This design was run with a modified .lib file in place of the original IHP SG13G2 PDK's. Gate delays, capacitances and power were changed (see the excerpt below), so these are not the results of the original IHP SG13G2. The PDK's .lef, .gds and wire RC files are unchanged.

--- src/rtl/vend_pkg.sv ---
`default_nettype none
// ============================================================================
//  Module   : vend_pkg
//  Purpose  : Shared coin encodings, coin value table and controller state
//             encoding for the vending change sequencer.
//  Revision : 1.0 - initial release
// ============================================================================
package vend_pkg;

  // Coin codes as seen on CoinCode / ChangeCoin
  localparam logic [1:0] c_COIN_5   = 2'b00;
  localparam logic [1:0] c_COIN_10  = 2'b01;
  localparam logic [1:0] c_COIN_50  = 2'b10;
  localparam logic [1:0] c_COIN_100 = 2'b11;

  // Coin values in cents
  localparam logic [7:0] c_CENTS_5   = 8'd5;
  localparam logic [7:0] c_CENTS_10  = 8'd10;
  localparam logic [7:0] c_CENTS_50  = 8'd50;
  localparam logic [7:0] c_CENTS_100 = 8'd100;

  // Controller states, explicitly encoded
  typedef enum logic [2:0] {
    ST_OFF      = 3'd0,
    ST_IDLE     = 3'd1,
    ST_PAYING   = 3'd2,
    ST_VEND     = 3'd3,
    ST_CHG_SEL  = 3'd4,
    ST_CHG_WAIT = 3'd5,
    ST_FAULT    = 3'd6
  } state_t;

  // Coin code to value in cents
  function automatic logic [7:0] coin_value(input logic [1:0] code);
    logic [7:0] v;
    case (code)
      c_COIN_5:   v = c_CENTS_5;
      c_COIN_10:  v = c_CENTS_10;
      c_COIN_50:  v = c_CENTS_50;
      default:    v = c_CENTS_100;
    endcase
    return v;
  endfunction

endpackage
`default_nettype wire

--- src/rtl/vend_hopper_timer.sv ---
`default_nettype none
// ============================================================================
//  Module   : vend_hopper_timer
//  Purpose  : Hopper acknowledge watchdog. Counts enabled cycles after a
//             clear and flags expiry once HOP_TIMEOUT cycles have elapsed.
//  Revision : 1.0 - initial release
// ============================================================================
module vend_hopper_timer #(
  parameter int HOP_TIMEOUT = 1000
) (
  input  logic CLK,
  input  logic RST_N,
  input  logic i_clr,
  input  logic i_en,
  output logic o_expired
);

  localparam int                 c_CNT_W = $clog2(HOP_TIMEOUT + 1);
  localparam logic [c_CNT_W-1:0] c_LIMIT = c_CNT_W'(HOP_TIMEOUT);

  logic [c_CNT_W-1:0] r_cnt;

  // Count while enabled, holding at the limit so expiry stays asserted
  always_ff @(posedge CLK or negedge RST_N) begin
    if (!RST_N) begin
      r_cnt <= '0;
    end else if (i_clr) begin
      r_cnt <= '0;
    end else if (i_en && (r_cnt != c_LIMIT)) begin
      r_cnt <= r_cnt + 1'b1;
    end
  end

  assign o_expired = (r_cnt == c_LIMIT);

endmodule
`default_nettype wire

--- src/rtl/vend_change_sequencer.sv ---
`default_nettype none
// ============================================================================
//  Module   : vend_change_sequencer
//  Purpose  : Vending credit controller. Accumulates coin credit, issues the
//             vend pulse, then pays change or refunds one coin at a time
//             through a req/ack handshake with the coin hopper.
//  Revision : 1.0 - initial release
// ============================================================================
module vend_change_sequencer #(
  parameter logic [7:0] PRICE       = 8'd125,
  parameter int         CREDIT_W    = 8,
  parameter int         HOP_TIMEOUT = 1000
) (
  input  logic                CLK,
  input  logic                RST_N,
  input  logic                Enable,
  input  logic                CoinValid,
  input  logic [1:0]          CoinCode,
  input  logic                Cancel,
  input  logic                ChangeAck,
  output logic                Deliver,
  output logic                CoinReject,
  output logic [CREDIT_W-1:0] Credit,
  output logic                ChangeReq,
  output logic [1:0]          ChangeCoin,
  output logic                Busy,
  output logic                Fault
);

  import vend_pkg::*;

  localparam logic [CREDIT_W-1:0] c_PRICE      = CREDIT_W'(PRICE);
  localparam logic [CREDIT_W:0]   c_CREDIT_MAX = {1'b0, {CREDIT_W{1'b1}}};
  localparam logic [CREDIT_W-1:0] c_CREDIT_10  = CREDIT_W'(c_CENTS_10);
  localparam logic [CREDIT_W-1:0] c_CREDIT_50  = CREDIT_W'(c_CENTS_50);
  localparam logic [CREDIT_W-1:0] c_CREDIT_100 = CREDIT_W'(c_CENTS_100);

  state_t              r_state;
  logic [CREDIT_W-1:0] r_credit;
  logic                r_deliver;
  logic                r_coin_reject;
  logic                r_change_req;
  logic [1:0]          r_change_coin;
  logic                r_busy;
  logic                r_fault;

  logic [CREDIT_W-1:0] w_coin_in_val;
  logic [CREDIT_W-1:0] w_chg_val;
  logic [CREDIT_W:0]   w_credit_sum;
  logic                w_coin_fits;
  logic [1:0]          w_greedy_code;
  logic                w_tmr_clr;
  logic                w_tmr_en;
  logic                w_tmr_expired;

  // One extra bit on the sum so saturation is detected without wrap
  assign w_coin_in_val = CREDIT_W'(coin_value(CoinCode));
  assign w_chg_val     = CREDIT_W'(coin_value(r_change_coin));
  assign w_credit_sum  = {1'b0, r_credit} + {1'b0, w_coin_in_val};
  assign w_coin_fits   = (w_credit_sum <= c_CREDIT_MAX);

  // Greedy change: largest denomination not exceeding the remaining credit
  always_comb begin
    w_greedy_code = c_COIN_5;
    if (r_credit >= c_CREDIT_100) begin
      w_greedy_code = c_COIN_100;
    end else if (r_credit >= c_CREDIT_50) begin
      w_greedy_code = c_COIN_50;
    end else if (r_credit >= c_CREDIT_10) begin
      w_greedy_code = c_COIN_10;
    end
  end

  // Timer is held clear outside CHG_WAIT, so every wait starts from zero
  assign w_tmr_clr = (r_state != ST_CHG_WAIT);
  assign w_tmr_en  = (r_state == ST_CHG_WAIT);

  vend_hopper_timer #(
    .HOP_TIMEOUT (HOP_TIMEOUT)
  ) u_hopper_timer (
    .CLK       (CLK),
    .RST_N     (RST_N),
    .i_clr     (w_tmr_clr),
    .i_en      (w_tmr_en),
    .o_expired (w_tmr_expired)
  );

  // Controller state, credit register and all registered outputs
  always_ff @(posedge CLK or negedge RST_N) begin
    if (!RST_N) begin
      r_state       <= ST_OFF;
      r_credit      <= '0;
      r_deliver     <= 1'b0;
      r_coin_reject <= 1'b0;
      r_change_req  <= 1'b0;
      r_change_coin <= c_COIN_5;
      r_busy        <= 1'b0;
      r_fault       <= 1'b0;
    end else begin
      r_deliver     <= 1'b0;
      r_coin_reject <= 1'b0;
      case (r_state)
        ST_OFF: begin
          r_coin_reject <= CoinValid;
          if (Enable) begin
            r_state <= ST_IDLE;
          end
        end

        ST_IDLE: begin
          if (!Enable) begin
            r_coin_reject <= CoinValid;
            r_state       <= ST_OFF;
          end else if (CoinValid) begin
            if (w_coin_fits) begin
              r_credit <= w_credit_sum[CREDIT_W-1:0];
              r_state  <= ST_PAYING;
            end else begin
              r_coin_reject <= 1'b1;
            end
          end
        end

        ST_PAYING: begin
          // Enough credit: vend now, any coin landing this cycle goes back
          if (r_credit >= c_PRICE) begin
            r_coin_reject <= CoinValid;
            r_deliver     <= 1'b1;
            r_busy        <= 1'b1;
            r_state       <= ST_VEND;
          end else if (Cancel || !Enable) begin
            r_coin_reject <= CoinValid;
            if (r_credit == '0) begin
              r_state <= Enable ? ST_IDLE : ST_OFF;
            end else begin
              r_busy  <= 1'b1;
              r_state <= ST_CHG_SEL;
            end
          end else if (CoinValid) begin
            if (w_coin_fits) begin
              r_credit <= w_credit_sum[CREDIT_W-1:0];
            end else begin
              r_coin_reject <= 1'b1;
            end
          end
        end

        ST_VEND: begin
          r_coin_reject <= CoinValid;
          r_credit      <= r_credit - c_PRICE;
          if (r_credit != c_PRICE) begin
            r_state <= ST_CHG_SEL;
          end else begin
            r_busy  <= 1'b0;
            r_state <= ST_IDLE;
          end
        end

        ST_CHG_SEL: begin
          r_coin_reject <= CoinValid;
          if (r_credit == '0) begin
            r_busy  <= 1'b0;
            r_state <= Enable ? ST_IDLE : ST_OFF;
          end else begin
            r_change_coin <= w_greedy_code;
            r_change_req  <= 1'b1;
            r_state       <= ST_CHG_WAIT;
          end
        end

        ST_CHG_WAIT: begin
          r_coin_reject <= CoinValid;
          if (ChangeAck) begin
            r_change_req <= 1'b0;
            r_credit     <= r_credit - w_chg_val;
            r_state      <= ST_CHG_SEL;
          end else if (w_tmr_expired) begin
            r_change_req <= 1'b0;
            r_busy       <= 1'b0;
            r_fault      <= 1'b1;
            r_state      <= ST_FAULT;
          end
        end

        ST_FAULT: begin
          r_coin_reject <= CoinValid;
        end

        default: begin
          r_state <= ST_OFF;
        end
      endcase
    end
  end

  assign Deliver    = r_deliver;
  assign CoinReject = r_coin_reject;
  assign Credit     = r_credit;
  assign ChangeReq  = r_change_req;
  assign ChangeCoin = r_change_coin;
  assign Busy       = r_busy;
  assign Fault      = r_fault;

endmodule
`default_nettype wire

--- config.mk ---
export PLATFORM = ihp-sg13g2
export DESIGN_NAME = vend_change_sequencer
export DESIGN_NICKNAME = d
export VERILOG_FILES = /design/src/rtl/vend_pkg.sv /design/src/rtl/vend_hopper_timer.sv /design/src/rtl/vend_change_sequencer.sv
export SDC_FILE = /design/constraint.sdc
export NUM_CORES = 1
export LEC_CHECK = 0
export BUFFER_PORTS_ARGS = -buffer_cell sg13g2_buf_2
export CORE_MARGIN = 20
export CORE_UTILIZATION = 60
export CTS_BUF_LIST = sg13g2_buf_16
export CTS_CLUSTER_SIZE = 7
export DETAILED_ROUTE_END_ITERATION = 6
export LIB_FILES = /design/modified/sg13g2_stdcell_typ_1p20V_25C.lib
export PLACE_DENSITY = 0.84
export SLEW_MARGIN = 20
export SYNTH_ARGS = -nofsm -noshare
export SYNTH_HDL_FRONTEND = slang
export SYNTH_SLANG_ARGS = --single-unit
export TNS_END_PERCENT = 100
--- constraint.sdc ---
create_clock -name CLK -period 2 [get_ports CLK]
set_input_delay 0.3 -clock CLK [delete_from_list [all_inputs] [get_ports CLK]]
set_output_delay 0.3 -clock CLK [all_outputs]
set_load 0.03 [all_outputs]
--- ihp-sg13g2_excerpts/config.mk ---
# From ihp-sg13g2/config.mk (excerpt)
# A value set with ?= is a default, which the design's own settings replace.
export DONT_USE_CELLS += \
sg13g2_lgcp_1 \
sg13g2_sighold \
sg13g2_slgcp_1 \
sg13g2_dfrbp_2
export IO_PLACER_V ?= Metal2
export IO_PLACER_H ?= Metal3
export CORE_MARGIN ?= 17.5
export PLACE_DENSITY ?= 0.65
export MIN_ROUTING_LAYER    ?= Metal2
export MAX_ROUTING_LAYER    ?= Metal5
--- ihp-sg13g2_excerpts/tech.lef ---
# From ihp-sg13g2/lef/sg13g2_tech.lef (excerpt)
LAYER Metal1
  TYPE ROUTING ;
  DIRECTION HORIZONTAL ;
  PITCH 0.42 ;
  WIDTH 0.16 ;
END Metal1
LAYER Metal2
  TYPE ROUTING ;
  DIRECTION VERTICAL ;
  PITCH 0.48 ;
  WIDTH 0.20 ;
END Metal2
LAYER Metal3
  TYPE ROUTING ;
  DIRECTION HORIZONTAL ;
  PITCH 0.42 ;
  WIDTH 0.20 ;
END Metal3
LAYER Metal4
  TYPE ROUTING ;
  DIRECTION VERTICAL ;
  PITCH 0.48 ;
  WIDTH 0.20 ;
END Metal4
LAYER Metal5
  TYPE ROUTING ;
  DIRECTION HORIZONTAL ;
  PITCH 0.42 ;
  WIDTH 0.20 ;
END Metal5
# From ihp-sg13g2/lef/sg13g2_stdcell.lef (excerpt)
SITE CoreSite
  CLASS CORE ;
  SIZE 0.48 BY 3.78 ;
END CoreSite
--- ihp-sg13g2_excerpts/setRC.tcl ---
# From ihp-sg13g2/setRC.tcl (excerpt)
# kohm/um and pF/um, for estimates until the routed wires are extracted.
set_layer_rc -layer Metal2 -resistance 2.53519E-03 -capacitance 1.69121E-04
set_layer_rc -layer Metal3 -resistance 1.54329E-03 -capacitance 1.82832E-04
set_layer_rc -layer Metal4 -resistance 6.31424E-04 -capacitance 1.66454E-04
set_layer_rc -layer Metal5 -resistance 6.84051E-04 -capacitance 8.57431E-05
set_wire_rc -signal -resistance 2.07259E-03 -capacitance 1.73072E-04
set_wire_rc -clock -resistance 2.48603E-03 -capacitance 1.44812E-04
--- ihp-sg13g2_excerpts/modified/cells.lib ---
/* Modified .lib (not the original IHP SG13G2 values) */
/* An excerpt, not the whole library; the values are the modified ones that the flow read. It holds,
   for a selection of cell families, the type with the most total area after synthesis of run 1. It
   also covers part of the worst setup path after layout of run 1. Delay tables are given for some
   arcs of that path, cut to the rows and columns near its slews and loads. Of an arc's conditions,
   only those that set its delay on the path are kept. Further tables are examples, with their first
   few index points only. Other cells, attributes and tables are omitted. */
/* /design/modified/sg13g2_stdcell_typ_1p20V_25C.lib (modified) */
library (sg13g2_stdcell_typ_1p20V_25C) {
  delay_model : table_lookup;
  capacitive_load_unit (1,pf);
  leakage_power_unit : "1pW";
  time_unit : "1ns";
  voltage_unit : "1V";
  nom_voltage : 1.2;
  power_lut_template (POWER_7x7ds1) {
    variable_1 : input_transition_time;
    variable_2 : total_output_net_capacitance;
  }
  lu_table_template (TIMING_DELAY_7x7ds1) {
    variable_1 : input_net_transition;
    variable_2 : total_output_net_capacitance;
  }
  power_lut_template (passive_POWER_7x1ds1) {
    variable_1 : input_transition_time;
  }
  cell (sg13g2_a21o_2) {
    area : 14.5152;
    pin (X) {
      direction : "output";
      function : "((A1*A2)+B1)";
      timing () {
        related_pin : "A2";
        timing_sense : positive_unate;
        timing_type : combinational;
        when : "!B1";
        cell_rise (TIMING_DELAY_7x7ds1) {
          index_1 ("0.174, 0.3294");
          index_2 ("0.001, 0.0468");
          values ( \
            "0.151219, 0.231354", \
            "0.190339, 0.273752" \
          );
        }
      }
    }
    pin (A1) {
      direction : "input";
      capacitance : 0.0036524;
      rise_capacitance : 0.00360945;
      fall_capacitance : 0.00369537;
    }
    pin (A2) {
      direction : "input";
      capacitance : 0.0036444;
      rise_capacitance : 0.00367851;
      fall_capacitance : 0.00361029;
    }
    pin (B1) {
      direction : "input";
      capacitance : 0.00346315;
      rise_capacitance : 0.00352204;
      fall_capacitance : 0.00340426;
    }
  }
  cell (sg13g2_a21oi_1) {
    area : 9.072;
    cell_leakage_power : 137.372;
    pin (Y) {
      direction : "output";
      function : "!((A1*A2)+B1)";
    }
    pin (A1) {
      direction : "input";
      capacitance : 0.00379754;
      rise_capacitance : 0.00376226;
      fall_capacitance : 0.00383282;
    }
    pin (A2) {
      direction : "input";
      capacitance : 0.00384236;
      rise_capacitance : 0.00390073;
      fall_capacitance : 0.00378398;
    }
    pin (B1) {
      direction : "input";
      capacitance : 0.00362665;
      rise_capacitance : 0.00371549;
      fall_capacitance : 0.00353782;
    }
  }
  cell (sg13g2_and2_1) {
    area : 9.072;
    cell_leakage_power : 221.552;
    pin (X) {
      direction : "output";
      function : "(A*B)";
      timing () {
        related_pin : "B";
        timing_sense : positive_unate;
        timing_type : combinational;
        cell_rise (TIMING_DELAY_7x7ds1) {
          index_1 ("0.0186, 0.0966, 0.174");
          index_2 ("0.039, 0.0648");
          values ( \
            "0.196128, 0.272757", \
            "0.230114, 0.306774", \
            "0.254011, 0.330811" \
          );
        }
      }
    }
    pin (A) {
      direction : "input";
      capacitance : 0.00254256;
      rise_capacitance : 0.00254437;
      fall_capacitance : 0.00254074;
    }
    pin (B) {
      direction : "input";
      capacitance : 0.00253612;
      rise_capacitance : 0.0025895;
      fall_capacitance : 0.00248274;
    }
  }
  cell (sg13g2_buf_1) {
    area : 7.2576;
    cell_leakage_power : 161.063;
    pin (X) {
      direction : "output";
      function : "A";
      timing () {
        related_pin : "A";
        timing_sense : positive_unate;
        timing_type : combinational;
        cell_rise (TIMING_DELAY_7x7ds1) {
          index_1 ("0.0186, 0.0966");
          index_2 ("0.001, 0.0234");
          values ( \
            "0.0382697, 0.0887925", \
            "0.0638902, 0.114906" \
          );
        }
      }
    }
    pin (A) {
      direction : "input";
      capacitance : 0.0028066;
      rise_capacitance : 0.00284299;
      fall_capacitance : 0.00277022;
    }
  }
  cell (sg13g2_dfrbpq_1) {
    area : 48.9888;
    cell_leakage_power : 627.935;
    pin (Q) {
      direction : "output";
      function : "IQ";
      timing () {
        related_pin : "CLK";
        timing_sense : non_unate;
        timing_type : rising_edge;
        cell_fall (TIMING_DELAY_7x7ds1) {
          index_1 ("0.0186, 0.0966");
          index_2 ("0.0234, 0.039, 0.0648");
          values ( \
            "0.1422, 0.165737, 0.204584", \
            "0.16786, 0.19149, 0.230317" \
          );
        }
      }
    }
    pin (CLK) {
      direction : "input";
      capacitance : 0.0034344;
      rise_capacitance : 0.00368199;
      fall_capacitance : 0.00314555;
      internal_power () {
        rise_power (passive_POWER_7x1ds1) {
          index_1 ("0.0186, 0.0966");
          values ( \
            "0.00806416, 0.00778216" \
          );
        }
      }
    }
    pin (D) {
      direction : "input";
      capacitance : 0.00176033;
      rise_capacitance : 0.00174782;
      fall_capacitance : 0.00177285;
    }
    pin (RESET_B) {
      direction : "input";
      capacitance : 0.00630746;
      rise_capacitance : 0.00631977;
      fall_capacitance : 0.00629719;
    }
    ff (IQ,IQN) {
      clear : "RESET_B'";
      clocked_on : "CLK";
      next_state : "D";
    }
  }
  cell (sg13g2_inv_1) {
    area : 5.4432;
    cell_leakage_power : 108.996;
    pin (Y) {
      direction : "output";
      function : "!(A)";
      timing () {
        related_pin : "A";
        timing_sense : negative_unate;
        timing_type : combinational;
        cell_rise (TIMING_DELAY_7x7ds1) {
          index_1 ("0.0186, 0.0966");
          index_2 ("0.001, 0.0234");
          values ( \
            "0.0143953, 0.0594278", \
            "0.0278834, 0.0891653" \
          );
        }
      }
    }
    pin (A) {
      direction : "input";
      capacitance : 0.00309685;
      rise_capacitance : 0.00315274;
      fall_capacitance : 0.00304097;
    }
  }
  cell (sg13g2_mux2_1) {
    area : 18.144;
    cell_leakage_power : 468.044;
    pin (X) {
      direction : "output";
      function : "(!S*A0)+(S*A1)";
      timing () {
        related_pin : "A0";
        timing_sense : positive_unate;
        timing_type : combinational;
        cell_rise (TIMING_DELAY_7x7ds1) {
          index_1 ("0.0186, 0.0966, 0.174");
          index_2 ("0.001, 0.0234, 0.039");
          values ( \
            "0.0575442, 0.108982, 0.141314", \
            "0.0834113, 0.135091, 0.167494", \
            "0.101014, 0.153344, 0.185851" \
          );
        }
      }
    }
    pin (A0) {
      direction : "input";
      capacitance : 0.00283616;
      rise_capacitance : 0.00287947;
      fall_capacitance : 0.00279284;
    }
    pin (A1) {
      direction : "input";
      capacitance : 0.0029423;
      rise_capacitance : 0.00298544;
      fall_capacitance : 0.00289917;
    }
    pin (S) {
      direction : "input";
      capacitance : 0.00515132;
      rise_capacitance : 0.00519852;
      fall_capacitance : 0.00510411;
    }
  }
  cell (sg13g2_nand2_1) {
    area : 7.2576;
    cell_leakage_power : 144.617;
    pin (Y) {
      direction : "output";
      function : "!(A*B)";
    }
    pin (A) {
      direction : "input";
      capacitance : 0.00346312;
      rise_capacitance : 0.00351317;
      fall_capacitance : 0.00341306;
    }
    pin (B) {
      direction : "input";
      capacitance : 0.00357374;
      rise_capacitance : 0.00371524;
      fall_capacitance : 0.00343224;
    }
  }
  cell (sg13g2_nand4_1) {
    area : 10.8864;
    pin (Y) {
      direction : "output";
      function : "!(A*B*C*D)";
      timing () {
        related_pin : "A";
        timing_sense : negative_unate;
        timing_type : combinational;
        cell_fall (TIMING_DELAY_7x7ds1) {
          index_1 ("0.0186, 0.0966, 0.174");
          index_2 ("0.0234, 0.039, 0.0648");
          values ( \
            "0.231486, 0.351541, 0.549763", \
            "0.264111, 0.384616, 0.583318", \
            "0.29669, 0.417953, 0.616735" \
          );
        }
      }
    }
    pin (A) {
      direction : "input";
      capacitance : 0.00344524;
      rise_capacitance : 0.00348296;
      fall_capacitance : 0.0034075;
    }
    pin (B) {
      direction : "input";
      capacitance : 0.00361241;
      rise_capacitance : 0.00372838;
      fall_capacitance : 0.00349643;
    }
    pin (C) {
      direction : "input";
      capacitance : 0.00363488;
      rise_capacitance : 0.0037661;
      fall_capacitance : 0.00350366;
    }
    pin (D) {
      direction : "input";
      capacitance : 0.00359921;
      rise_capacitance : 0.00374552;
      fall_capacitance : 0.0034529;
    }
  }
  cell (sg13g2_nor2_1) {
    area : 7.2576;
    cell_leakage_power : 100.337;
    pin (Y) {
      direction : "output";
      function : "!(A+B)";
      internal_power () {
        related_pin : "B";
        rise_power (POWER_7x7ds1) {
          index_1 ("0.0186, 0.0966");
          index_2 ("0.001, 0.0234, 0.039");
          values ( \
            "0.00178203, 0.00211535, 0.00211735", \
            "0.00171549, 0.00191327, 0.00194161" \
          );
        }
      }
    }
    pin (A) {
      direction : "input";
      capacitance : 0.00325353;
      rise_capacitance : 0.00322303;
      fall_capacitance : 0.00328402;
    }
    pin (B) {
      direction : "input";
      capacitance : 0.00312339;
      rise_capacitance : 0.00320226;
      fall_capacitance : 0.00304451;
    }
  }
  cell (sg13g2_nor2b_2) {
    area : 12.7008;
    pin (Y) {
      direction : "output";
      function : "!(A+!B_N)";
      timing () {
        related_pin : "A";
        timing_sense : negative_unate;
        timing_type : combinational;
        cell_rise (TIMING_DELAY_7x7ds1) {
          index_1 ("0.0186, 0.0966, 0.174");
          index_2 ("0.001, 0.0468");
          values ( \
            "0.025192, 0.136873", \
            "0.0420703, 0.165839", \
            "0.0505966, 0.193374" \
          );
        }
      }
    }
    pin (A) {
      direction : "input";
      capacitance : 0.00606867;
      rise_capacitance : 0.00623594;
      fall_capacitance : 0.0059014;
    }
    pin (B_N) {
      direction : "input";
      capacitance : 0.0028681;
      rise_capacitance : 0.00291577;
      fall_capacitance : 0.00282043;
    }
  }
  cell (sg13g2_o21ai_1) {
    area : 9.072;
    cell_leakage_power : 154.501;
    pin (Y) {
      direction : "output";
      function : "!((A1+A2)*B1)";
      timing () {
        related_pin : "A1";
        timing_sense : negative_unate;
        timing_type : combinational;
        cell_rise (TIMING_DELAY_7x7ds1) {
          index_1 ("0.0186, 0.0966");
          index_2 ("0.001, 0.0234, 0.039");
          values ( \
            "0.046789, 0.156539, 0.231689", \
            "0.0667438, 0.179222, 0.25457" \
          );
        }
      }
      internal_power () {
        related_pin : "B1";
        rise_power (POWER_7x7ds1) {
          index_1 ("0.0186, 0.0966");
          index_2 ("0.001, 0.0234");
          values ( \
            "0.00132913, 0.00173218", \
            "0.00120876, 0.00154695" \
          );
        }
      }
    }
    pin (A1) {
      direction : "input";
      capacitance : 0.00343898;
      rise_capacitance : 0.00353346;
      fall_capacitance : 0.0033445;
    }
    pin (A2) {
      direction : "input";
      capacitance : 0.00340741;
      rise_capacitance : 0.00359809;
      fall_capacitance : 0.00321673;
    }
    pin (B1) {
      direction : "input";
      capacitance : 0.00327382;
      rise_capacitance : 0.00336561;
      fall_capacitance : 0.00318203;
    }
  }
  cell (sg13g2_or2_1) {
    area : 9.072;
    cell_leakage_power : 136.725;
    pin (X) {
      direction : "output";
      function : "(A+B)";
      timing () {
        related_pin : "A";
        timing_sense : positive_unate;
        timing_type : combinational;
        cell_rise (TIMING_DELAY_7x7ds1) {
          index_1 ("0.0186, 0.0966, 0.174");
          index_2 ("0.001, 0.0234");
          values ( \
            "0.06764, 0.146809", \
            "0.112236, 0.192034", \
            "0.140996, 0.221837" \
          );
        }
      }
    }
    pin (A) {
      direction : "input";
      capacitance : 0.00306125;
      rise_capacitance : 0.00304953;
      fall_capacitance : 0.00307296;
    }
    pin (B) {
      direction : "input";
      capacitance : 0.00284843;
      rise_capacitance : 0.00291271;
      fall_capacitance : 0.00278413;
    }
  }
  cell (sg13g2_xnor2_1) {
    area : 14.5152;
    cell_leakage_power : 239.563;
    pin (Y) {
      direction : "output";
      function : "!(A^B)";
      timing () {
        related_pin : "B";
        timing_sense : positive_unate;
        timing_type : combinational;
        when : "A";
        cell_rise (TIMING_DELAY_7x7ds1) {
          index_1 ("0.174, 0.3294, 0.6408");
          index_2 ("0.001, 0.0234");
          values ( \
            "0.0912593, 0.143178", \
            "0.113875, 0.167666", \
            "0.14537, 0.204187" \
          );
        }
      }
    }
    pin (A) {
      direction : "input";
      capacitance : 0.00668993;
      rise_capacitance : 0.00672943;
      fall_capacitance : 0.00665043;
    }
    pin (B) {
      direction : "input";
      capacitance : 0.00605509;
      rise_capacitance : 0.00608044;
      fall_capacitance : 0.00602974;
    }
  }
}
Results with the modified .lib:
Word-level counts from Yosys, hierarchy flattened
Index checks and enable logic that the tools add are counted.
{"block": "classes", "n_addsub": 4, "order_cmp": 5, "eq_ne": 29, "mux": 45, "bitwise": 3, "n_reduce_logical": 18}
{"op": "8-bit two-way mux", "count": 6}
{"op": "7-bit one-hot mux with 3 select lines", "count": 2}
{"op": "3-bit two-way mux", "count": 11}
{"op": "8-bit one-hot mux with 4 select lines", "count": 1}
{"op": "3-bit one-hot mux with 7 select lines", "count": 1}
{"op": "10-bit two-way mux", "count": 2}
{"op": "2-bit != test, second input constant", "count": 10}
{"op": "3-bit != test, second input constant", "count": 6}
{"op": "1-bit two-way mux", "count": 17}
{"op": "8-bit by 7-bit >= comparator with 1-bit output, second input constant", "count": 2}
{"op": "10-bit by 1-bit adder with 10-bit output, second input constant", "count": 1}
{"op": "10-bit equality test, second input constant", "count": 1}
{"op": "10-bit != test, second input constant", "count": 1}
{"op": "8-bit by 8-bit adder with 9-bit output", "count": 1}
{"op": "3-bit equality test, second input constant", "count": 3}
{"op": "9-bit by 8-bit less-or-equal comparator with 1-bit output, second input constant", "count": 1}
{"op": "8-bit by 4-bit >= comparator with 1-bit output, second input constant", "count": 1}
{"op": "8-bit by 6-bit >= comparator with 1-bit output, second input constant", "count": 1}
{"op": "8-bit zero test", "count": 1}
{"op": "8-bit by 7-bit != test with 1-bit output, second input constant", "count": 1}
{"op": "4-bit nonzero test", "count": 2}
{"op": "8-bit by 7-bit subtractor with 8-bit output, second input constant", "count": 1}
{"op": "8-bit subtractor", "count": 1}
{"op": "7-bit AND reduction", "count": 1}
{"op": "other kinds (20)", "count": 29}
{"block": "word_totals", "regBits": 28, "output_inout_bits": 15}

Depth between registers and ports, before layout
Gate-level depths: netlist of run 1.
{"block": "logic_depth", "word_depth": 9, "depth_mapped": 10}

Hierarchy
From an unflattened synthesis of run 1, not the netlist that was laid out.
{"block": "unflattened", "hier_cells": 357, "hier_area_um2": 4479.4}
{"module": "vend_change_sequencer", "n_inst": 1, "cells_each": 300, "area_per_inst_um2": 3517.7, "seq_area_each_um2": 881.8}
{"module": "vend_hopper_timer", "n_inst": 1, "cells_each": 57, "area_per_inst_um2": 961.6, "seq_area_each_um2": 489.9}

Least setup slack after synthesis of run 1
OpenSTA, ideal clock, no wires.
{"block": "synth_path", "path_type": "input -> register", "startpoint": "input port CoinCode[0]", "endpoint": "register r_state[0]", "t_arrival_ns": 1.182, "path_slack_ns": 0.737, "path_stages": 8, "n_path_buf": 1, "path_cell_list": "buf_1 > nor2b_1 > nand3_1 > nand3_1 > a21o_1 > nand4_1 > nand3_1 > mux2_1"}
{"block": "synth_via", "elab_chain_cells": 6, "elab_cells_between_ends": 8, "cone_classes": "add/sub (1); order compare (1); eq/ne (3); mux (1); reduce/logical (2)"}
{"element": "start, declared", "line_no": "vend_change_sequencer.sv:18", "rtl": "input logic [1:0] CoinCode,"}
{"element": "2-bit equality test (tied with other cells)", "line_no": "vend_pkg.sv:36", "rtl": "case (code)"}
{"element": "7-bit one-hot mux with 3 select lines *", "line_no": "vend_pkg.sv:36"}
{"element": "8-bit by 8-bit adder with 9-bit output *", "line_no": "vend_change_sequencer.sv:59", "rtl": "assign w_credit_sum = {1'b0, r_credit} + {1'b0, w_coin_in_val};"}
{"element": "9-bit by 8-bit less-or-equal comparator with 1-bit output *", "line_no": "vend_change_sequencer.sv:60", "rtl": "assign w_coin_fits = (w_credit_sum <= c_CREDIT_MAX);"}
{"element": "3-bit != test (no source line) *"}
{"element": "6-bit AND reduction (no source line) *"}
{"element": "end signal, assigned", "line_no": "vend_change_sequencer.sv:134", "rtl": "r_state <= Enable ? ST_IDLE : ST_OFF;"}
{"element": "end signal, assigned", "line_no": "vend_change_sequencer.sv:163", "rtl": "r_state <= Enable ? ST_IDLE : ST_OFF;"}
{"element": "end, declared", "line_no": "vend_change_sequencer.sv:38", "rtl": "state_t r_state;"}
Mark *: on every way between the ends. The rest lies on a longest branch, timed or not.
A chain may end at the register's enable or synchronous reset.

Worst setup path in the final report of run 1
{"block": "layout_path", "startpoint": "register r_state[1]", "endpoint": "register r_credit[0] (netlist: Credit[0])"}
{"block": "layout_via", "elab_chain_cells": 3, "elab_cells_between_ends": 11, "cone_classes": "eq/ne (8); mux (1); reduce/logical (2)"}
{"element": "3-bit by 1-bit equality test with 1-bit output (tied with other cells)", "line_no": "vend_change_sequencer.sv:102", "rtl": "case (r_state)"}
{"element": "4-bit nonzero test (no source line) / 2-bit != test (equally long branches)"}
{"element": "5-bit AND reduction (no source line)"}
{"element": "end signal, assigned", "line_no": "vend_change_sequencer.sv:116", "rtl": "r_credit <= w_credit_sum[CREDIT_W-1:0];"}
{"element": "end signal, assigned", "line_no": "vend_change_sequencer.sv:141", "rtl": "r_credit <= w_credit_sum[CREDIT_W-1:0];"}
{"element": "end signal, assigned", "line_no": "vend_change_sequencer.sv:150", "rtl": "r_credit <= r_credit - c_PRICE;"}
{"element": "end, declared", "line_no": "vend_change_sequencer.sv:39", "rtl": "logic [CREDIT_W-1:0] r_credit;"}
Parallel ways exist; a longest one is shown, timed or not.

The excerpt's cells in the synthesized netlist of run 1
{"cell_type": "dfrbpq_1", "count": 28, "total_area_um2": 1371.7}
{"cell_type": "o21ai_1", "count": 42, "total_area_um2": 381.0}
{"cell_type": "nor2_1", "count": 37, "total_area_um2": 268.5}
{"cell_type": "a21oi_1", "count": 28, "total_area_um2": 254.0}
{"cell_type": "nand2_1", "count": 29, "total_area_um2": 210.5}
{"cell_type": "xnor2_1", "count": 12, "total_area_um2": 174.2}
{"cell_type": "mux2_1", "count": 7, "total_area_um2": 127.0}
{"cell_type": "buf_1", "count": 16, "total_area_um2": 116.1}
{"cell_type": "inv_1", "count": 21, "total_area_um2": 114.3}
{"cell_type": "nand4_1", "count": 10, "total_area_um2": 108.9}
{"cell_type": "and2_1", "count": 8, "total_area_um2": 72.6}
{"cell_type": "or2_1", "count": 5, "total_area_um2": 45.4}
{"cell_type": "a21o_2", "count": 1, "total_area_um2": 14.5}
{"cell_type": "nor2b_2", "count": 1, "total_area_um2": 12.7}
{"cell_type": "types not in the excerpt (17)", "count": 106, "total_area_um2": 1140.8}
{"cell_type": "total", "count": 351, "total_area_um2": 4412.2}

Cell delays on the worst setup path of the routed design of run 1
With extracted wires. A load is pins plus wire; the timer also models wire resistance, so a delay can differ from the table's value at that load.
{"block": "layout_path_start", "path_type": "register -> register", "launch_clk_at_ns": 0.1063}
{"cell_type": "dfrbpq_1", "arc": "CLK -> Q", "edges": "rise -> fall", "wire_delay_in_ns": 0.0000, "input_transition_ns": 0.0179, "load_cap_pF": 0.0280, "cell_delay_ns": 0.1488}
{"cell_type": "nor2b_2", "arc": "A -> Y", "edges": "fall -> rise", "wire_delay_in_ns": 0.0001, "input_transition_ns": 0.0623, "load_cap_pF": 0.0372, "cell_delay_ns": 0.1279}
{"cell_type": "and2_1", "arc": "B -> X", "edges": "rise -> rise", "wire_delay_in_ns": 0.0004, "input_transition_ns": 0.1393, "load_cap_pF": 0.0467, "cell_delay_ns": 0.2655}
{"cell_type": "a21o_2", "arc": "A2 -> X", "edges": "rise -> rise", "wire_delay_in_ns": 0.0002, "input_transition_ns": 0.2093, "load_cap_pF": 0.0062, "cell_delay_ns": 0.1692}
{"cell_type": "and2_2", "arc": "B -> X", "edges": "rise -> rise", "wire_delay_in_ns": 0.0000, "input_transition_ns": 0.0350, "load_cap_pF": 0.0139, "cell_delay_ns": 0.1235}
{"cell_type": "nand4_1", "arc": "A -> Y", "edges": "rise -> fall", "wire_delay_in_ns": 0.0002, "input_transition_ns": 0.0513, "load_cap_pF": 0.0391, "cell_delay_ns": 0.3656}
{"cell_type": "a221oi_1", "arc": "C1 -> Y", "edges": "fall -> rise", "wire_delay_in_ns": 0.0004, "input_transition_ns": 0.4345, "load_cap_pF": 0.0090, "cell_delay_ns": 0.2369}
{"cell_type": "xnor2_1", "arc": "B -> Y", "edges": "rise -> rise", "wire_delay_in_ns": 0.0001, "input_transition_ns": 0.1946, "load_cap_pF": 0.0042, "cell_delay_ns": 0.1017}
{"block": "layout_capture", "t_arrival_ns": 1.6469, "t_required_ns": 2.0193, "path_slack_ns": 0.3724}

Results with the modified .lib:
==> summary.txt, run 1 <==
Logic synthesis
  – Synth Flop Type: dfrbpq_1
  – Mapped Area: 4410 sq um
  – Yosys reg bits: 28
  – Mapped Nets: roughly 360
  – Synthesis warning total: 1
  – Syn_area_per_cell: 12.6 sq um
  – Synthesized instance count: 351
  – Seq/Total Area, Yosys: 31.1%
  – Distinct cell type count after synthesis: 31

Worst setup path
  – Crit path launch: r_state[1]
  – Top fanout value on the critical path: 8
  – Critical Path AT: 1.65 ns
  – Reg-to-Reg Start: r_state[1]
  – Setup crit end kind: register
  – Crit path required time: between 2 and 2.5 ns
  – Crit start category: register
  – Worst setup path class: reg -> reg

Clocking
  – Longest Clk Path Bufs: 2
  – Post-CTS setup buffer count: 0
  – Clock latency at the later pin of the worst-skew pair: 0.11 ns
  – CTS Hold Bufs: 0
  – Post_cts resized: 0
  – Clk sinks: 28
  – H-tree Lvls: 2
  – CTS Buf Count: 5
  – CTS tree: built
  – Clk slew on worst S/H paths: 0.02 ns
  – CTS root buf: buf_16

STA
  – Tcrit/Tclk final: 81.4%
  – Rel. slew slack: 82.7%
  – Pins Over Slew Limit: 0
  – RSZ-0062 raised after global routing: false
  – Hold Slack: 0.213 ns
  – Setup TNS: 0 ns
  – Clk_skew: approximately 0.0012 ns
  – Max-fanout violation count: 0
  – Max Freq: 614 MHz
  – Slew @ Worst Pin: 0.434 ns
  – # setup viols final: 0
  – Hold Fails Final Rpt: 0
  – Post-route minimum period: 1.63 ns

Die
  – Std-Cell Rows: 21
  – Initial Utilization: 65.1%
  – # IOs: 23
  – Die Span Y: 126 microns
  – Die area: ~16,000 sq um
  – Tap cells: 0
  – Die Wd: 126 microns
  – Core Region: 6780 sq um

Global route
  – Pin count of the biggest net entering global routing: 9
  – Global-route wire length before repair: 15.7 mm
  – Initial antenna violation count: 0
  – Vias in the first global route: 2,581
  – GRT Total Usage: 8.38%
  – Total global routing overflow: 0

Worst hold path
  – Hold Crit Start: Fault
  – HP Class: reg -> reg

Power
  – Gate power share: 54.9%
  – Flop pwr share: 31.2%
  – Internal power: 1.35 mW
  – NetSw: 1.40 mW
  – Pwr dens: 569 nW/um^2
  – Power Total: 2.75 mW
  – Clock Power Share: 14.0%
  – Switch share: 51.0%
  – Leakage: 166 nW
  – Worst vdd ir: between 3 and 4 mV

Detailed routing
  – Pre-antenna DRT Iters: 4
  – Post-route DRC: 0
  – ANT nets after route: 0
  – Initial DRC count: between 200 and 250
  – Via count: 2,675
  – Via/cell ratio: 6.98
  – WL/cell: 24.3 microns
  – Routed Wire Length: roughly 9.3 mm

Placement
  – Final HPWL DP: 7.23 mm
  – Port Buf Inserts: 22
  – Placer Congestion: approximately 0.48

Layout
  – Fillers: 345
  – Fin nets: ~400
  – Most frequent cells in the layout: o21ai_1 (42), nor2_1 (37), nand2_1 (29), buf_1 (29)
  – Antenna diode count: 0
  – Area growth from synthesis to layout: 9.66%
  – Commonest non-fill, non-tap cell in the layout: o21ai_1
  – Share of cells above drive strength 1: 8.36%
  – Layout Utilization: 71.3%

Run
  – Maxcap violations: 0

Status
  – Outcome: complete, no violations
## state kept, by name (all words and copies together), names as in the netlist
signal,count
Fault,1
u_hopper_timer.r_cnt,10
Busy,1
r_state,3
ChangeReq,1
Credit,8
CoinReject,1
ChangeCoin,2
Deliver,1
## stage by stage
stage               area [sq um]  std cells  worst slack, ns
global route                4840        383            0.281
floorplan                   4410        351            0.737
CTS                         4840        383            0.384
finish                      4840        383            0.372
global placement            4610        378            0.409
detailed placement          4610        378            0.376
## area by class of cell
class / instances / area [sq um] / area share [%]
clock buffers: 5 / 227 / 4.69
repair buffers: 51 / 410 / 8.47
inverters: 21 / 114 / 2.36
multi-input cells: 278 / 2720 / 56.1
flip-flops and latches: 28 / 1370 / 28.3
## cell usage after synthesis (9+ instances only)
cell      instances  area (sq um)
nor2b_1          14           127
dfrbpq_1         28          1370
nand4_1          10           109
buf_1            16           116
inv_1            21           114
nand2_1          29           210
a22oi_1          11           119
nor2_1           37           269
a21oi_1          28           254
nand2b_1          9          81.6
xnor2_1          12           174
nor3_1           10          90.7
a21o_1            9           114
nand3_1          17           154
o21ai_1          42           381
## power by group through the flow
stage                     combinational, mW  sequential (mW)  clock [mW]
after CTS                              1.48            0.856       0.391
after floorplan                        1.05            0.897           0
after detailed placement               1.47            0.858           0
final                                  1.51            0.859       0.384
after global placement                 1.45            0.854           0
after global routing                   1.67            0.871       0.406
## layer usage
layer / wire length (microns) / track usage (%) / up-vias
Metal5: 0 / 0 / -
Metal4: 590 / 0.0597 / 0
Metal3: 4220 / 12.9 / 144
Metal2: 4500 / 21.7 / 1219
Metal1: - / - / 1312
## cells by family (layout without fill, tap and decap cells)
kind of cell	Yosys count	in the layout	share of synthesized area (%)
mux	7	7	2.88
compound gates	99	99	22.6
flops	28	28	31.1
buf+inv	45	77	7.36
xor+xnor	16	16	5.26
simple gates	156	156	30.8
## critical path: stages (launching register included)
cell and delay [ns]:
dfrbpq_1 0.15, nor2b_2 0.13, and2_1 0.27, a21o_2 0.17, and2_2 0.12, nand4_1 0.37
a221oi_1 0.24, xnor2_1 0.10
## worst paths after layout
| path | endpoint | slack (ns) | depth (start not counted) |
|---|---|---|---|
| max | Credit[0] | 0.37 | 7 |
| min reg2reg | Fault | 0.21 | 1 |
| min | Fault | 0.21 | 1 |
| min in group asynchronous | r_state[0] | 0.38 | 1 |
| max in group asynchronous | ChangeCoin[1] | 1.18 | 3 |
| max reg2reg | Credit[0] | 0.37 | 7 |
(Power assumes the default switching activity.)
==> inputs of run 2 (changes only) <==
--- a/config.mk
+++ b/config.mk
@@ -6,13 +6,14 @@
 export NUM_CORES = 1
 export LEC_CHECK = 0
 export BUFFER_PORTS_ARGS = -buffer_cell sg13g2_buf_2
+export CORE_ASPECT_RATIO = 2
 export CORE_MARGIN = 20
-export CORE_UTILIZATION = 60
+export CORE_UTILIZATION = 55
 export CTS_BUF_LIST = sg13g2_buf_16
 export CTS_CLUSTER_SIZE = 7
 export DETAILED_ROUTE_END_ITERATION = 6
 export LIB_FILES = /design/modified/sg13g2_stdcell_typ_1p20V_25C.lib
-export PLACE_DENSITY = 0.84
+export PLACE_DENSITY = 0.81
 export SLEW_MARGIN = 20
 export SYNTH_ARGS = -nofsm -noshare
 export SYNTH_HDL_FRONTEND = slang
==> constraint.sdc (replaced) <==
create_clock -name CLK -period 1.3 [get_ports CLK]
set_input_delay 0.195 -clock CLK [delete_from_list [all_inputs] [get_ports CLK]]
set_output_delay 0.195 -clock CLK [all_outputs]
set_load 0.03 [all_outputs]
Results with the modified .lib:
==> summary.txt, run 2 (synthesis results as in run 1) <==
STA
  – Setup TNS: 0 ns (unchanged)
  – # setup viols final: 0 (unchanged)
  – Hold Slack: 0.217 ns (was 0.213 ns)
  – Max Freq: 799 MHz (was 614 MHz)
  – Rel. slew slack: 90.3% (was 82.7%)
  – Post-route minimum period: 1.25 ns (was 1.63 ns)
  – Pins Over Slew Limit: 0 (unchanged)
  – Clk_skew: 0.00131 ns (was 0.00122 ns)
  – Tcrit/Tclk final: 96.3% (was 81.4%)
  – RSZ-0062 raised after global routing: true (was false)
  – Setup ws final: 0.0478 ns (was 0.372 ns)
  – Max-fanout violation count: 0 (unchanged)
  – Hold Fails Final Rpt: 0 (unchanged)
  – Slew @ Worst Pin: 0.243 ns (was 0.434 ns)

Power
  – Clock Power Share: 13.4% (was 14.0%)
  – Switch share: 51.2% (was 51.0%)
  – Pwr dens: 863 nW/um^2 (was 569 nW/um^2)
  – Internal power: 2.18 mW (was 1.35 mW)
  – Leakage: 198 nW (was 166 nW)
  – NetSw: 2.29 mW (was 1.40 mW)
  – Worst vdd ir: 5.16 mV (was 3.67 mV)
  – Flop pwr share: 30.7% (was 31.2%)
  – Gate power share: 55.9% (was 54.9%)

Clocking
  – Clk sinks: 28 (unchanged)
  – Clock latency at the later pin of the worst-skew pair: 0.11 ns (about the same)
  – CTS tree: built (unchanged)
  – CTS Hold Bufs: 0 (unchanged)
  – Longest Clk Path Bufs: 2 (unchanged)
  – H-tree Lvls: 2 (unchanged)
  – CTS Buf Count: 5 (unchanged)
  – Clk slew on worst S/H paths: 0.02 ns (about the same)
  – CTS root buf: buf_16 (unchanged)

Placement
  – Placer Congestion: 0.493 (was 0.482)
  – DP Worst Slack: 0.0390 ns (was 0.376 ns)
  – Port Buf Inserts: 22 (unchanged)
  – Final HPWL DP: 8.17 mm (was 7.23 mm)

Worst setup path
  – Worst R2R Setup Slack: 0.05 ns (was 0.37 ns)
  – Crit path required time: 1.32 ns (was 2.02 ns)
  – Top fanout value on the critical path: 8 (unchanged)
  – Setup crit end kind: register (unchanged)
  – Critical Path AT: 1.27 ns (was 1.65 ns)
  – Crit start category: register (unchanged)
  – Worst setup path class: reg -> reg (unchanged)

Global route
  – GRT Total Usage: 8.67% (was 8.38%)
  – Initial antenna violation count: 0 (unchanged)
  – Vias in the first global route: 2,618 (was 2,581)
  – Total global routing overflow: 0 (unchanged)
  – Pin count of the biggest net entering global routing: 9 (unchanged)
  – Global-route wire length before repair: 16.8 mm (was 15.7 mm)

Die
  – # IOs: 23 (unchanged)
  – Tap cells: 0 (unchanged)
  – Core Region: 7610 sq um (was 6780 sq um)
  – Die area: 17,200 sq um (was 15,800 sq um)
  – Die Wd: 103 microns (was 126 microns)
  – Die Span Y: 167 microns (was 126 microns)
  – Std-Cell Rows: 32 (was 21)
  – Initial Utilization: 58.0% (was 65.1%)

Layout
  – Max reg flops: 10 (unchanged)
  – Share of cells above drive strength 1: 11.2% (was 8.36%)
  – Commonest non-fill, non-tap cell in the layout: buf_1 (was o21ai_1)
  – Fin nets: 429 (was 393)
  – Most frequent cells in the layout: buf_1 (56), o21ai_1 (42), nor2_1 (36) (was o21ai_1 (42), nor2_1 (37), nand2_1 (29), buf_1 (29))
  – Antenna diode count: 0 (unchanged)
  – Area growth from synthesis to layout: 17.4% (was 9.66%)
  – Largest Register: u_hopper_timer.r_cnt (unchanged)

Detailed routing
  – Via/cell ratio: 7.05 (was 6.98)
  – Routed Wire Length: 10.4 mm (was 9.31 mm)
  – WL/cell: 24.9 microns (was 24.3 microns)
  – ANT nets after route: 0 (unchanged)
  – Post-route DRC: 0 (unchanged)
  – Via count: 2,955 (was 2,675)
  – Initial DRC count: 324 (was 241)
  – Pre-antenna DRT Iters: 7 (was 4)

Run
  – Maxcap violations: 0 (unchanged)

Worst hold path
  – HP Class: reg -> reg (unchanged)

Status
  – Outcome: complete, no violations (unchanged)
==> run 2: path summary, 6_finish.rpt <==
kind	endpoint	from	depth (start not counted)
setup / recovery	Credit[3]	Credit[0]	8
hold / removal	Busy	Busy	1
setup reg to reg	Credit[3]	Credit[0]	8
hold reg to reg	Busy	Busy	1
max in group asynchronous	CoinReject	RST_N	2
min in group asynchronous	Credit[4]	RST_N	1
==> run 2: metrics by stage <==
stage / power, mW / utilization, % / cell area, sq um / instances
2_1_floorplan: 3.00 / - / 4410 / 351
3_3_place_gp: 3.71 / 64.1 / 4880 / 409
3_5_place_dp: 3.76 / 64.1 / 4880 / 409
4_1_cts: 4.38 / 67.1 / 5100 / 414
5_1_grt: 4.79 / 68.1 / 5180 / 419
6_report: 4.47 / 68.1 / 5180 / 419
==> run 2: repair_timing <==
item / CTS / global route
endpoints found under the setup margin: 0 / 10
gates resized for setup: 0 / 7
setup buffers: 0 / 5
==> run 2: metal layers <==
| metal | GRT usage [%] | up-vias | routed length [microns] |
|---|---|---|---|
| Metal5 | 0 | - | 0 |
| Metal4 | 0.863 | 2 | 1610 |
| Metal3 | 9.65 | 248 | 3550 |
| Metal2 | 26.5 | 1320 | 5280 |
| Metal1 | - | 1385 | - |
==> run 2: cell type report <==
class / instances / area, sq um
multi-input cells: 278 / 2740
repair buffers: 87 / 722
flip-flops and latches: 28 / 1380
fillers: 405 / 2430
inverters: 21 / 114
clock buffers: 5 / 227
==> run 2: power by group through the flow <==
stage / clock network (mW) / registers [mW] / logic (mW)
5_1_grt: 0.634 / 1.40 / 2.76
2_1_floorplan: 0 / 1.38 / 1.62
3_3_place_gp: 0 / 1.37 / 2.35
6_report: 0.600 / 1.37 / 2.50
4_1_cts: 0.604 / 1.36 / 2.41
3_5_place_dp: 0 / 1.37 / 2.39
==> run 2: critical path, stage by stage (launching register included) <==
cell	delay [ns]
dfrbpq_1	0.18
a21o_1	0.16
a22oi_1	0.12
nand3_1	0.14
nand4_1	0.08
nand4_1	0.14
buf_1	0.13
a21oi_1	0.12
xnor2_1	0.09
==> inputs of run 3 (changes only) <==
--- a/config.mk
+++ b/config.mk
@@ -5,15 +5,15 @@
 export SDC_FILE = /design/constraint.sdc
 export NUM_CORES = 1
 export LEC_CHECK = 0
+export ABC_AREA = 1
 export BUFFER_PORTS_ARGS = -buffer_cell sg13g2_buf_2
-export CORE_ASPECT_RATIO = 2
 export CORE_MARGIN = 20
-export CORE_UTILIZATION = 55
+export CORE_UTILIZATION = 60
 export CTS_BUF_LIST = sg13g2_buf_16
 export CTS_CLUSTER_SIZE = 7
 export DETAILED_ROUTE_END_ITERATION = 6
 export LIB_FILES = /design/modified/sg13g2_stdcell_typ_1p20V_25C.lib
-export PLACE_DENSITY = 0.81
+export PLACE_DENSITY = 0.85
 export SLEW_MARGIN = 20
 export SYNTH_ARGS = -nofsm -noshare
 export SYNTH_HDL_FRONTEND = slang
==> constraint.sdc (replaced) <==
create_clock -name CLK -period 1.2 [get_ports CLK]
set_input_delay 0.18 -clock CLK [delete_from_list [all_inputs] [get_ports CLK]]
set_output_delay 0.18 -clock CLK [all_outputs]
set_load 0.03 [all_outputs]
Results with the modified .lib:
==> summary.txt, run 3 <==
Placement
  – Port Buf Inserts: 22 (unchanged)
  – Placed cell area: 4470 sq um (was 4880 sq um)
  – Placer Congestion: 0.509 (was 0.493)
  – DP Worst Slack: -0.0435 ns (was 0.0390 ns)
  – Placed cell count: 409 (unchanged)
  – Final HPWL DP: 6.55 mm (was 8.17 mm)

Clocking
  – Clock latency at the later pin of the worst-skew pair: 0.11 ns (about the same)
  – H-tree Lvls: 2 (unchanged)
  – Longest Clk Path Bufs: 2 (unchanged)
  – CTS root buf: buf_16 (unchanged)
  – CTS Hold Bufs: 0 (unchanged)
  – CTS tree: built (unchanged)
  – CTS Buf Count: 5 (unchanged)
  – Clk sinks: 28 (unchanged)
  – Clk slew on worst S/H paths: 0.02 ns (about the same)

Die
  – Die Span Y: 121 microns (was 167 microns)
  – Core Region: 6100 sq um (was 7610 sq um)
  – Std-Cell Rows: 20 (was 32)
  – Die Wd: 121 microns (was 103 microns)
  – Die area: 14,700 sq um (was 17,200 sq um)
  – Initial Utilization: 65.0% (was 58.0%)
  – Tap cells: 0 (unchanged)
  – # IOs: 23 (unchanged)

Logic synthesis
  – Top post-synthesis cells by area: dfrbpq_1 (35%), o21ai_1 (12%), nor2_1 (11%) (was dfrbpq_1 (31%), o21ai_1 (8.6%), nor2_1 (6.1%))
  – Area share of the largest cell type after synthesis: 34.6% (was 31.1%)
  – Seq/Total Area, Yosys: 34.6% (was 31.1%)
  – Mapped Area: 3960 sq um (was 4410 sq um)
  – Yosys reg bits: 28 (unchanged)
  – Distinct cell type count after synthesis: 24 (was 31)
  – Synth Flop Type: dfrbpq_1 (unchanged)
  – Synthesis warning total: 1 (unchanged)
  – Commonest cells in the netlist: nor2_1 (59), inv_1 (53), nand2_1 (53) (was o21ai_1 (42), nor2_1 (37), nand2_1 (29))
  – Mapped Nets: 355 (was 359)
  – Area leader, netlist: dfrbpq_1 (unchanged)
  – Synthesized instance count: 347 (was 351)
  – Syn_area_per_cell: 11.4 sq um (was 12.6 sq um)
  – Count leader, synth: nor2_1 (was o21ai_1)

Layout
  – Share of cells above drive strength 1: 15.4% (was 11.2%)
  – Max reg flops: 10 (unchanged)
  – Commonest non-fill, non-tap cell in the layout: inv_1 (was buf_1)
  – Final instance area: 4870 sq um (was 5180 sq um)
  – Area growth from synthesis to layout: 23.0% (was 17.4%)
  – Antenna diode count: 0 (unchanged)
  – Largest Register: u_hopper_timer.r_cnt (unchanged)
  – Most frequent cells in the layout: inv_1 (53), o21ai_1 (52), nor2_1 (51) (was buf_1 (56), o21ai_1 (42), nor2_1 (36))
  – Fin nets: 431 (was 429)
  – Non-Filler Instances: 421 (was 419)
  – Fillers: 258 (was 405)

Detailed routing
  – WL/cell: 19.7 microns (was 24.9 microns)
  – Routed Wire Length: 8.29 mm (was 10.4 mm)
  – Via count: 2,462 (was 2,955)
  – Pre-antenna DRT Iters: 4 (was 7)
  – Initial DRC count: 213 (was 324)
  – Via/cell ratio: 5.85 (was 7.05)
  – ANT nets after route: 0 (unchanged)
  – Post-route DRC: 0 (unchanged)

Global route
  – Vias in the first global route: 2,444 (was 2,618)
  – Total global routing overflow: 0 (unchanged)
  – Global-route wire length before repair: 13.4 mm (was 16.8 mm)
  – GRT Total Usage: 7.94% (was 8.67%)
  – Pin count of the biggest net entering global routing: 9 (unchanged)
  – Initial antenna violation count: 0 (unchanged)

Worst setup path
  – Crit path required time: 1.22 ns (was 1.32 ns)
  – Top fanout value on the critical path: 8 (unchanged)
  – Most used cell, CP: nor2_2 (was nand4_1)
  – Max stage delay on crit path: 0.16 ns (was 0.18 ns)
  – Crit start category: register (unchanged)
  – Critical Path AT: 1.20 ns (was 1.27 ns)
  – CP max-delay cell: dfrbpq_2 (was dfrbpq_1)
  – Setup crit end kind: register (unchanged)
  – Worst setup path class: reg -> reg (unchanged)
  – Worst path cell trace: buf_8 -> nand2_2 -> o21ai_1 -> nor2_2 -> nor2_2 -> o21ai_1 -> nor2b_1 -> o21ai_1 -> nor2_2 -> nor2_2 -> nor2_2 -> nor2_2 -> buf_8 -> nand2_2 -> o21ai_1 (was a21o_1 -> a22oi_1 -> nand3_1 -> nand4_1 -> nand4_1 -> buf_1 -> a21oi_1 -> xnor2_1)
  – Worst R2R Setup Slack: 0.03 ns (was 0.05 ns)

Power
  – Pwr dens: 1070 nW/um^2 (was 863 nW/um^2)
  – Worst vdd ir: 9.41 mV (was 5.16 mV)
  – Leakage: 132 nW (was 198 nW)
  – Power Total: 5.24 mW (was 4.47 mW)

STA
  – RSZ-0062 raised after global routing: true (unchanged)
  – Max Freq: 851 MHz (was 799 MHz)
  – # setup viols final: 0 (unchanged)
  – Clk_skew: 0.000939 ns (was 0.00131 ns)
  – Slew @ Worst Pin: 0.205 ns (was 0.243 ns)
  – Rel. slew slack: 91.8% (was 90.3%)
  – Hold Fails Final Rpt: 0 (unchanged)
  – Max-fanout violation count: 0 (unchanged)
  – Setup ws final: 0.0250 ns (was 0.0478 ns)
  – Tcrit/Tclk final: 97.9% (was 96.3%)
  – Post-route minimum period: 1.17 ns (was 1.25 ns)
  – Pins Over Slew Limit: 0 (unchanged)

Run
  – Maxcap violations: 0 (unchanged)

Status
  – Outcome: complete, no violations (unchanged)

Worst hold path
  – HP Class: reg -> reg (unchanged)
-- run 3: cell count changes in the layout (fill, tap and decap cells not counted), moves of 12 or more --
cell     delta
nor3_1     +13
inv_1      +32
nor2_1     +15
nand3_1    -12
buf_1      -12
nand2_1    +18
a21oi_1    -14
-- run 3: cell families after synthesis --
| kind of cell | count (synthesis) | share of synthesized area [%] |
|---|---|---|
| buffers and inverters | 57 | 8.15 |
| and+or+nand+nor | 182 | 37.4 |
| xor gates and xnor gates | 9 | 3.30 |
| DFF | 28 | 34.6 |
| AOI/OAI and AO/OA | 71 | 16.5 |
-- run 3: final timing paths --
check,from,to,cells past startpoint
max,Credit[1],Credit[3],15
min,u_hopper_timer.r_cnt[0],u_hopper_timer.r_cnt[0],1
max reg2reg,Credit[1],Credit[3],15
min reg2reg,u_hopper_timer.r_cnt[0],u_hopper_timer.r_cnt[0],1
max in group asynchronous,RST_N,r_state[2],2
min in group asynchronous,RST_N,Deliver,1
-- run 3: per-stage QoR --
| stage | hold slack [ns] | setup TNS (ns) | utilization (%) |
|---|---|---|---|
| after global placement | 0.179 | 0 | 73.3 |
| after global routing | 0.204 | -0.328 | 79.9 |
| after floorplan | 0.171 | 0 | - |
| final | 0.190 | 0 | 79.9 |
| after detailed placement | 0.186 | -0.299 | 73.3 |
| after CTS | 0.190 | 0 | 77.1 |
-- run 3: timing repair --
| action | in CTS | in global routing |
|---|---|---|
| gates resized for setup | 1 | 27 |
| pin swaps | 0 | 12 |
| gates cloned | 0 | 0 |
| setup buffers | 0 | 7 |
| setup endpoints to repair | 1 | 14 |
-- run 3: area by class of cell --
type | count | area [sq um] | area share, %
Inverter | 54 | 299 | 6.15
Timing Repair Buffer | 72 | 602 | 12.4
Sequential cell | 28 | 1380 | 28.3
Clock buffer | 5 | 227 | 4.66
Multi-Input combinational cell | 262 | 2360 | 48.5
-- run 3: critical path: cells and delay by family, from the launching register on --
kind | cells | cell delay, ns
AO/OA/AOI/OAI | 4 | 0.27
buffers and inverters | 2 | 0.17
AND/OR/NAND/NOR | 9 | 0.50
flip-flops | 1 | 0.16
-- run 3: layer usage --
metal	routed length, microns	GRT usage [%]	part of all wire, %	vias to the layer above
Metal5	0	0	0	-
Metal1	-	-	-	1297
Metal4	386	0.197	4.7	0
Metal3	3760	13.2	45	78
Metal2	4140	19.1	50	1087
-- run 3: power by group --
group	total [mW]	internal [mW]	switching, mW
combinational	3.09	0.941	2.15
clock	0.636	0.341	0.295
sequential	1.51	1.25	0.257
